$ cat src/rtl/frame_validator_if.sv
// Consumer-side byte stream of the frame validator (FIFO head + handshake).
// Latency: none, wires only.
// Backpressure: consumer holds rx_ready low to stall; the source keeps rx_data stable.
//
// Signals:
//   rx_data  : FIFO head byte, meaningful while rx_valid=1
//   rx_valid : head entry present
//   rx_ready : consumer takes the head byte when rx_valid & rx_ready
interface frame_validator_if;
  logic [7:0] rx_data;
  logic       rx_valid;
  logic       rx_ready;

  modport master (output rx_data, output rx_valid, input rx_ready);
  modport slave  (input rx_data, input rx_valid, output rx_ready);
endinterface

$ cat src/rtl/frame_validator.sv
// Checks framing and odd parity of captured serial frames; good bytes go into a show-ahead FIFO.
// Latency: 3 edges from confirm_send_data sampled high to rx_valid rising (FIFO empty).
// Backpressure: rx_ready low stalls the FIFO; a good byte arriving while full is dropped and flags overflow.
//
// Ports:
//   control_clock, reset_n     : clock (rising edge), async active-low reset
//   confirm_send_data          : frame-complete level from the shift register
//   parallel_data_buffer       : received byte
//   comm_init_bits             : [1] stop bit (expect 1), [0] start bit (expect 0)
//   parity_check_bit           : received odd-parity bit
//   rx (master)                : FIFO head byte / valid / ready
//   fifo_count                 : occupancy 0..FIFO_DEPTH
//   frame_accepted             : pulse in the cycle a good byte is written
//   overflow                   : sticky, a good byte was lost to a full FIFO
//   parity/framing_error_count : saturating error counters
//   clear_errors               : synchronous clear of counters and overflow
module frame_validator #(
  parameter int FIFO_DEPTH  = 4,
  parameter int COUNT_WIDTH = 3
) (
  input  logic                   control_clock,
  input  logic                   reset_n,
  input  logic                   confirm_send_data,
  input  logic [7:0]             parallel_data_buffer,
  input  logic [1:0]             comm_init_bits,
  input  logic                   parity_check_bit,
  input  logic                   clear_errors,
  frame_validator_if.master      rx,
  output logic [COUNT_WIDTH-1:0] fifo_count,
  output logic                   frame_accepted,
  output logic                   overflow,
  output logic [7:0]             parity_error_count,
  output logic [7:0]             framing_error_count
);

  localparam int PTR_W = $clog2(FIFO_DEPTH);

  typedef enum logic [1:0] {IDLE, SETTLE, CHECK, HOLD} state_t;

  state_t                 state_q, state_d;
  logic [7:0]             mem_q [FIFO_DEPTH];
  logic [PTR_W-1:0]       wr_ptr_q, rd_ptr_q;
  logic [COUNT_WIDTH-1:0] count_q, count_d;
  logic                   overflow_q, overflow_d;
  logic [7:0]             perr_q, perr_d;
  logic [7:0]             ferr_q, ferr_d;

  logic framing_fail, parity_fail, push_req, push, pop, full, ovf_event;

  // ---------------- FSM: state register ----------------
  always_ff @(posedge control_clock or negedge reset_n) begin
    if (!reset_n) state_q <= IDLE;
    else          state_q <= state_d;
  end

  // ---------------- FSM: next state ----------------
  // HOLD waits for confirm to drop so a long confirm level yields one frame.
  always_comb begin
    state_d = state_q;
    unique case (state_q)
      IDLE:    if (confirm_send_data) state_d = SETTLE;
      SETTLE:  state_d = CHECK;
      CHECK:   state_d = HOLD;
      HOLD:    if (!confirm_send_data) state_d = IDLE;
      default: state_d = IDLE;
    endcase
  end

  // ---------------- FSM: outputs / frame checks ----------------
  // Framing failure masks the parity check so each bad frame is counted once.
  always_comb begin
    framing_fail = 1'b0;
    parity_fail  = 1'b0;
    push_req     = 1'b0;
    if (state_q == CHECK) begin
      framing_fail = (comm_init_bits != 2'b10);
      parity_fail  = !framing_fail && !(^{parallel_data_buffer, parity_check_bit});
      push_req     = !framing_fail && !parity_fail;
    end
  end

  // A pop in the same cycle frees the slot, so a full FIFO can still accept.
  assign pop       = rx.rx_valid && rx.rx_ready;
  assign full      = (count_q == COUNT_WIDTH'(FIFO_DEPTH));
  assign push      = push_req && (!full || pop);
  assign ovf_event = push_req && full && !pop;

  // ---------------- FIFO ----------------
  always_comb begin
    count_d = count_q;
    unique case ({push, pop})
      2'b10:   count_d = count_q + COUNT_WIDTH'(1);
      2'b01:   count_d = count_q - COUNT_WIDTH'(1);
      default: count_d = count_q;
    endcase
  end

  always_ff @(posedge control_clock or negedge reset_n) begin
    if (!reset_n) begin
      for (int i = 0; i < FIFO_DEPTH; i++) mem_q[i] <= 8'h00;
      wr_ptr_q <= '0;
      rd_ptr_q <= '0;
      count_q  <= '0;
    end else begin
      if (push) begin
        mem_q[wr_ptr_q] <= parallel_data_buffer;
        wr_ptr_q        <= wr_ptr_q + PTR_W'(1);
      end
      if (pop) rd_ptr_q <= rd_ptr_q + PTR_W'(1);
      count_q <= count_d;
    end
  end

  // ---------------- error counters / overflow ----------------
  // clear_errors takes priority over a same-cycle event.
  always_comb begin
    overflow_d = overflow_q | ovf_event;
    perr_d     = (parity_fail  && perr_q != 8'hFF) ? perr_q + 8'd1 : perr_q;
    ferr_d     = (framing_fail && ferr_q != 8'hFF) ? ferr_q + 8'd1 : ferr_q;
    if (clear_errors) begin
      overflow_d = 1'b0;
      perr_d     = 8'h00;
      ferr_d     = 8'h00;
    end
  end

  always_ff @(posedge control_clock or negedge reset_n) begin
    if (!reset_n) begin
      overflow_q <= 1'b0;
      perr_q     <= 8'h00;
      ferr_q     <= 8'h00;
    end else begin
      overflow_q <= overflow_d;
      perr_q     <= perr_d;
      ferr_q     <= ferr_d;
    end
  end

  assign rx.rx_data          = mem_q[rd_ptr_q];
  assign rx.rx_valid         = (count_q != '0);
  assign fifo_count          = count_q;
  assign frame_accepted      = push;
  assign overflow            = overflow_q;
  assign parity_error_count  = perr_q;
  assign framing_error_count = ferr_q;

endmodule

$ cat src/flat_wrapper.sv
// flat-port wrapper written by rule: the top's interface ports become plain ports
module frame_validator_flat 
#(
  parameter int FIFO_DEPTH  = 4,
  parameter int COUNT_WIDTH = 3
)
  (control_clock, reset_n, confirm_send_data, parallel_data_buffer, comm_init_bits, parity_check_bit, clear_errors, fifo_count, frame_accepted, overflow, parity_error_count, framing_error_count, rx_rx_data, rx_rx_valid, rx_rx_ready);
  frame_validator_if rx_i ();
  input  logic control_clock;
  input  logic reset_n;
  input  logic confirm_send_data;
  input  logic [7:0] parallel_data_buffer;
  input  logic [1:0] comm_init_bits;
  input  logic parity_check_bit;
  input  logic clear_errors;
  output logic [COUNT_WIDTH-1:0] fifo_count;
  output logic frame_accepted;
  output logic overflow;
  output logic [7:0] parity_error_count;
  output logic [7:0] framing_error_count;
  output wire logic [$bits(rx_i.rx_data)-1:0] rx_rx_data;
  output wire logic [$bits(rx_i.rx_valid)-1:0] rx_rx_valid;
  input wire logic [$bits(rx_i.rx_ready)-1:0] rx_rx_ready;
  assign rx_rx_data = rx_i.rx_data;
  assign rx_rx_valid = rx_i.rx_valid;
  assign rx_i.rx_ready = rx_rx_ready;
  frame_validator #(.FIFO_DEPTH(FIFO_DEPTH), .COUNT_WIDTH(COUNT_WIDTH)) u_core (.control_clock(control_clock), .reset_n(reset_n), .confirm_send_data(confirm_send_data), .parallel_data_buffer(parallel_data_buffer), .comm_init_bits(comm_init_bits), .parity_check_bit(parity_check_bit), .clear_errors(clear_errors), .rx(rx_i), .fifo_count(fifo_count), .frame_accepted(frame_accepted), .overflow(overflow), .parity_error_count(parity_error_count), .framing_error_count(framing_error_count));
endmodule
$ cat config.mk
export PLATFORM = asap7
export DESIGN_NAME = frame_validator_flat
export DESIGN_NICKNAME = d
export VERILOG_FILES = /design/src/rtl/frame_validator_if.sv /design/src/rtl/frame_validator.sv /design/src/flat_wrapper.sv
export SDC_FILE = /design/constraint.sdc
export NUM_CORES = 1
export LEC_CHECK = 0
export BUFFER_PORTS_ARGS = -buffer_cell BUFx2_ASAP7_75t_R
export CAP_MARGIN = 10
export CORE_MARGIN = 1.5
export CORE_UTILIZATION = 45
export CORNER = BC
export CTS_CLUSTER_DIAMETER = 25
export CTS_CLUSTER_SIZE = 16
export DETAILED_ROUTE_END_ITERATION = 6
export GPL_TIMING_DRIVEN = 0
export MAX_ROUTING_LAYER = M5
export PLACE_DENSITY = 0.66
export SLEW_MARGIN = 15
export SYNTH_ARGS = -nofsm -noshare
export SYNTH_HDL_FRONTEND = slang
export SYNTH_SLANG_ARGS = --single-unit
$ cat constraint.sdc
# times in ps, capacitances in fF
create_clock -name control_clock -period 320 [get_ports control_clock]
set_clock_uncertainty 5 [all_clocks]
set_input_delay 0 -clock control_clock [delete_from_list [all_inputs] [get_ports control_clock]]
set_output_delay 0 -clock control_clock [all_outputs]
set_load 2 [all_outputs]
==> flow_summary.ini, run 1 <==
[cts]
clkSinkCount = 58
clk_pin_slew_worst_paths_ps = 22
cts_made_buffers = 9
root_buffer = BUFx2
cts_tree = built
cts_buffer_depth = 2
cts.repair.resized = 0
cts_setup_buffers = 0
cts_hold_buf = 46
cts_htree_levels = 3
clock_latency_ps = 45

[cells_and_area]
mostFrequentLayoutCell = BUFx2
nNetsFinal = 503
final_cell_mix = 113 x BUFx2, 58 x DFFASRHQNx1, 58 x TIEHIx1, 50 x INVx1, 49 x NAND2x1
fillers = 556
final_layout_size_suffix_gt1_frac = 0.400
seq_area_sq_um = 22.0
stdcell_area_sq_um = 59.6
diodes = 0
multiInputGateArea_sq_um = 20.1
areaGrowthSynthToFinish_pct = 27.7

[floorplanning]
die_w_microns = 13.2
core_sq_um = 101
die-area_sq_um = 174
ios = 46
num_rows = 37
start_util = 0.461
die_h_microns = 13.2

[power_and_ir_drop]
p_leak_nw = 33.3
ir_drop_uv = 6480
power.density_nw_per_um2 = 21600

[synth]
ys_ff_latch = 58
seq_area_frac_synth = 0.471
syn-cell-area_sq_um = 46.7
synth.distinct_cells = 29
avgSynthCellArea_sq_um = 0.143
yosysWarnings = 1
synth_top_cell_by_area = DFFASRHQNx1
synthTopCellsByArea = DFFASRHQNx1 47%, NAND2x1 9.2%, OA21x2 7.6%
synthCells = 327
yosysTopAreaCellShare = 0.471

[sta]
slew_headroom = 0.357
rsz0062_at_grt = no
post-route-period-util = 0.764
tns_ps = 0
hold_violations = 0
setup_viol = 0
fmax_ghz = 4.09
slew_violations = 0
worst-slew-pin-transition_ps = 206
finalCriticalPeriod_ps = 245

[critical_path]
r2r_cells = 8
crit_top_cell = BUFx2
worstPathArrival_ps = 240
slowest_stage = DFFASRHQNx1
r2r_slack_ps = 80
endpoint_kind = output pin
critPathMaxFanout = 10
critical_path_class = flop to output pin
r2r-end = u_core.mem_q[6]$_DFFE_PN0P_
cp_slowest_stage_delay_ps = 52
cp-start-kind = flop
r2r-start = u_core.state_q[0]$_DFFE_PN0P_
cp_data_required_time_ps = 315
crit_chain = INVx1 > OR4x1 > BUFx2 > INVx1 > AND3x1 > BUFx2 > BUFx2

[detailed_routing]
wire_per_inst_microns = 1.71
num_vias = 3383
drt_wl_total_microns = 969
drc = 0
first_pass_iters = 3
vias_per_cell = 5.98
ant_nets = 0
drt_iter0_markers = 69

[job]
drv_cap = 0

[run_status]
outcome = complete, no violations

[global_routing]
first_global_vias = 3279
grt_overflow = 0
grt_max_degree = 59
grt_util_all_layers = 0.0905
grt_pass1_wl_microns = 1580

[hold_path]
worstHoldStart = confirm_send_data
hold_path_class = input port to flop
hold_path_end = u_core.state_q[0]$_DFFE_PN0P_
holdPathStages = 5

[placed_design]
numPortBuffers = 45
placed_area_sq_um = 54.6
hpwlAfterDp_microns = 660
gp_congestion = 0.559
==> how the worst max path moves through the flow <==
stage / to / depth (start not counted) / from / slack (ps)
finish: frame_accepted / 7 / u_core.state_q[0]$_DFFE_PN0P_ / 75
global route: frame_accepted / 7 / u_core.state_q[0]$_DFFE_PN0P_ / 61
CTS: frame_accepted / 7 / u_core.state_q[0]$_DFFE_PN0P_ / 74
detailed placement: u_core.mem_q[6]$_DFFE_PN0P_ / 8 / u_core.state_q[0]$_DFFE_PN0P_ / 86
global placement: u_core.mem_q[6]$_DFFE_PN0P_ / 8 / u_core.state_q[0]$_DFFE_PN0P_ / 87
floorplan: u_core.mem_q[6]$_DFFE_PN0P_ / 8 / u_core.state_q[0]$_DFFE_PN0P_ / 99
==> Yosys cell counts (all sizes together) <==
cell       instances
OR4                9
OR5                7
XNOR2             12
AND4               2
OR3               10
MAJ                1
OA21              35
DFFASRHQN         58
TIEHI              1
NAND2             50
OA211             12
OAI21              2
XOR2               2
AO221              1
BUF               18
INV               50
NOR2              11
OR2                3
AOI21              1
AND2               6
NAND3              1
AND3              12
AO21              23
==> per-stage QoR <==
step / std cells / hold slack, ps / util / setup slack (ps) / total power, mW
finish: 566 / 3.39 / 0.588 / 75.4 / 1.29
CTS: 565 / 0.547 / 0.587 / 73.7 / 1.29
global route: 566 / 0.567 / 0.588 / 60.9 / 1.34
global placement: 503 / 3.65 / 0.539 / 87.4 / 1.05
detailed placement: 503 / 3.94 / 0.539 / 85.7 / 1.06
floorplan: 384 / -21.9 / - / 98.9 / 0.947
==> per-layer routing <==
metal / GRT usage / up-vias / wire, microns
M7: - / - / 0
M6: - / 0 / 0
M5: 0.0230 / 0 / 29
M4: 0.0253 / 32 / 76
M3: 0.134 / 161 / 474
M2: 0.159 / 1864 / 389
M1: - / 1326 / -
==> flip-flops by register name, indices dropped and copies added, names as in the netlist <==
name,flops
u_core.overflow,1
u_core.framing_error_count,8
u_core.mem_q,32
u_core.parity_error_count,8
u_core.state_q,2
u_core.rd_ptr_q,2
u_core.wr_ptr_q,2
u_core.fifo_count,3
==> power by group <==
part | switching (mW) | internal, mW | total (mW) | leakage, nW
clock network | 0.0987 | 0.102 | 0.201 | 1.14
registers | 0.0792 | 0.388 | 0.468 | 6.82
logic | 0.274 | 0.345 | 0.618 | 25.3
total | 0.451 | 0.835 | 1.29 | 33.3
==> cells by family after synthesis <==
group	Yosys count	share of synthesized area
AO/OA/AOI/OAI	74	0.160
buffers and inverters	68	0.0974
AND/OR/NAND/NOR	111	0.219
XOR/XNOR	14	0.0490
flip-flops	58	0.471
adder cells (fa/ha/maj)	1	0.00281
other	1	0.000936
==> final cells by class <==
cell class	instances	area share
Clock buffer	15	0.0252
Buffer	18	0.0396
Multi-Input combinational cell	200	0.338
Clock inverter	1	0.00122
Tie cell	58	0.0425
Tap cell	74	0.0362
Sequential cell	58	0.369
Timing Repair Buffer	92	0.112
Inverter	50	0.0367
==> worst max-delay path, delay by kind of cell, from the launching register on <==
family | cells | cell delay [ps]
DFF | 1 | 52
and+or+nand+nor | 2 | 53
buffers and inverters | 5 | 88
Power figures use the tool's default switching activity.
==> run 2: changes to the inputs <==
Settings changed: ABC_AREA from default to 1.
Clock period 320 ps to 240 ps, I/O delays scaled along.
==> run 2 against run 1 <==
The run now ends with hold timing unresolved. Critical path type is now flop to flop. Non-clock buffer count did not move. Critical endpoint is now u_core.mem_q[24]$_DFFE_PN0P_. Sequential share of layout area fell by 3.1 points. Worst setup slack got worse by 68 ps.
==> flow_summary.ini, run 2 <==
[synth]
yosysTopAreaCellShare = 0.424
synth.distinct_cells = 26
ys_async_sr_fraction = 1.00
syn-cell-area_sq_um = 51.8
seq_area_frac_synth = 0.424
ys.flop_type = DFFASRHQNx1
synthTopCellsByArea = DFFASRHQNx1 42%, NAND2x1 11%, AO21x1 9.3%
synth_most_common_cell = NAND2x1
avgSynthCellArea_sq_um = 0.140
synthCells = 370
synthTopCellsByCount = 63 x NAND2x1, 58 x DFFASRHQNx1, 55 x AO21x1
yosysWarnings = 1
synth_top_cell_by_area = DFFASRHQNx1
ys_ff_latch = 58

[cts]
cts_tree = built
cts_made_buffers = 9
cts_htree_levels = 3
clk_pin_slew_worst_paths_ps = 14
clkSinkCount = 58
root_buffer = BUFx4
cts_buffer_depth = 2
clock_latency_ps = 45

[power_and_ir_drop]
p_total_mw = 1.62
ir_drop_uv = 7570
p_switching_mw = 0.620
seqPwrFrac = 0.348
p_leak_nw = 36.4
power.density_nw_per_um2 = 24900
power.share.clock = 0.156
share_comb_of_total_power = 0.496
p_sw_frac = 0.383
p_int_mw = 1.00

[cells_and_area]
fin_cells = 612
fillers = 623
mostFrequentLayoutCell = BUFx2
final_layout_size_suffix_gt1_frac = 0.341
largest_register = u_core.mem_q
stdcell_area_sq_um = 65.1
final_cell_mix = 98 x BUFx2, 63 x NAND2x1, 58 x DFFASRHQNx1, 58 x TIEHIx1, 55 x AO21x1
largest_reg_flops = 32
nNetsFinal = 547
areaGrowthSynthToFinish_pct = 25.6
diodes = 0

[detailed_routing]
wl_m3_microns = 505
num_vias = 3716
vias_per_cell = 6.07
ant_nets = 0
wl_m2_microns = 417
drt_wl_total_microns = 1040
first_pass_iters = 3
wire_per_inst_microns = 1.70
route.m4.wl_microns = 74
drc = 0
drt_iter0_markers = 107

[sta]
setup_viol = 0
slew_violations = 0
worst-slew-pin-transition_ps = 198
hold_violations = 3
finalWorstSetupSlack_ps = 7.32
fmax_ghz = 4.30
finalCriticalPeriod_ps = 233
slew_headroom = 0.381
post-route-period-util = 0.969
rsz0062_at_grt = no
holdWs_ps = -1.88

[placed_design]
hpwlAfterDp_microns = 728
numPortBuffers = 40
dp_cells = 545
gp_congestion = 0.568
post-place-ws_ps = -5.59
placed_area_sq_um = 59.5

[floorplanning]
die_h_microns = 13.7
die-area_sq_um = 189
ios = 46
num_rows = 39
die_w_microns = 13.7
start_util = 0.460
core_sq_um = 113

[global_routing]
grt_util_all_layers = 0.0891
grt_overflow = 0
grt_pass1_wl_microns = 1680
first_global_vias = 3446
grt_max_degree = 59

[critical_path]
worstPathArrival_ps = 259
r2r-start = u_core.state_q[0]$_DFFE_PN0P_
critical_path_class = flop to flop
endpoint_kind = flop
cp_data_required_time_ps = 266
r2r_slack_ps = 7
cp-start-kind = flop
critPathMaxFanout = 10
r2r_cells = 9
r2r-end = u_core.mem_q[24]$_DFFE_PN0P_

[run_status]
outcome = complete, but fails checks
violations = hold timing

[job]
drv_cap = 0

[hold_path]
hold_path_class = input port to async pin
## run 2: cell count changes in the layout (fill, tap and decap cells not counted), sizes merged, moves of 5 or more
cell   delta
NAND2    +15
XNOR2     -9
OA211    -12
OR4       -9
NOR2      +5
AOI21     +9
OR5       -6
OR3       -7
OA21     -14
INV       -5
AO21     +32
XOR2     +14
OAI21     +8
NAND3    +23
## run 2: area by class of cell
| type | count | area [sq um] | share of cell area |
|---|---|---|---|
| multi-input combinational | 248 | 26.2 | 0.403 |
| buffer | 17 | 1.66 | 0.0255 |
| tap | 78 | 2.27 | 0.0349 |
| timing repair buffer | 93 | 6.97 | 0.107 |
| clock buffer | 14 | 1.39 | 0.0213 |
| tie | 58 | 2.54 | 0.0390 |
| inverter | 46 | 2.04 | 0.0314 |
| sequential | 58 | 22.0 | 0.338 |
## run 2: how the worst max path moves through the flow
stage | start | end | slack (ps) | depth (start not counted)
6_report | u_core.state_q[0]$_DFFE_PN0P_ | u_core.mem_q[24]$_DFFE_PN0P_ | 7 | 9
5_1_grt | u_core.state_q[0]$_DFFE_PN0P_ | u_core.mem_q[27]$_DFFE_PN0P_ | 0.7 | 9
4_1_cts | u_core.rd_ptr_q[1]$_DFFE_PN0P_ | rx_rx_data[6] | 0.5 | 6
3_5_place_dp | parallel_data_buffer[2] | u_core.mem_q[6]$_DFFE_PN0P_ | -6 | 10
3_3_place_gp | parallel_data_buffer[2] | u_core.mem_q[6]$_DFFE_PN0P_ | -3 | 10
2_1_floorplan | u_core.state_q[0]$_DFFE_PN0P_ | u_core.mem_q[23]$_DFFE_PN0P_ | 16 | 9
## run 2: power groups by stage
stage / logic [mW] / registers [mW] / clock network, mW
after CTS: 0.799 / 0.565 / 0.255
after floorplan: 0.633 / 0.561 / 0
after global routing: 0.843 / 0.571 / 0.267
after detailed placement: 0.765 / 0.572 / 0
final: 0.804 / 0.565 / 0.252
after global placement: 0.760 / 0.571 / 0
## run 2: cell families after synthesis
logic type / count (synthesis) / synth area share
and+or+nand+nor: 132 / 0.263
AOI/OAI and AO/OA: 96 / 0.179
DFF: 58 / 0.424
xor gates and xnor gates: 19 / 0.0588
adders and majority gates: 1 / 0.00253
other: 1 / 0.000844
buffers and inverters: 63 / 0.0712
## run 2: timing repair
item,4_1_cts,5_1_grt
pin swaps,1,2
setup buffers,0,9
resized for setup,1,2
hold buffers,43,1
setup endpoints to repair,5,20
gates cloned,0,0
hold endpoints to repair,95,1
## run 2: through the flow
stage / TNS, ps / utilization
global route: 0 / 0.578
detailed placement: -24.2 / 0.529
finish: 0 / 0.578
global placement: -13.9 / 0.529
CTS: 0 / 0.569
floorplan: 0 / -
## run 2: per-layer routing
layer	track usage	part of all wire	vias to the layer above
M7	-	0	-
M4	0.0192	0.071	42
M3	0.133	0.49	183
M6	-	0	0
M2	0.157	0.40	2041
M1	-	-	1450
M5	0.0267	0.039	0
## run 2: worst max-delay path: stages, from the launching register on
cell	delay (ps)
DFFASRHQNx1	49
INVx1	14
NOR2x1	12
AND3x4	22
OAI21x1	16
NOR2x2	22
NAND2x2	23
BUFx6f	21
OA21x2	16
BUFx2	12
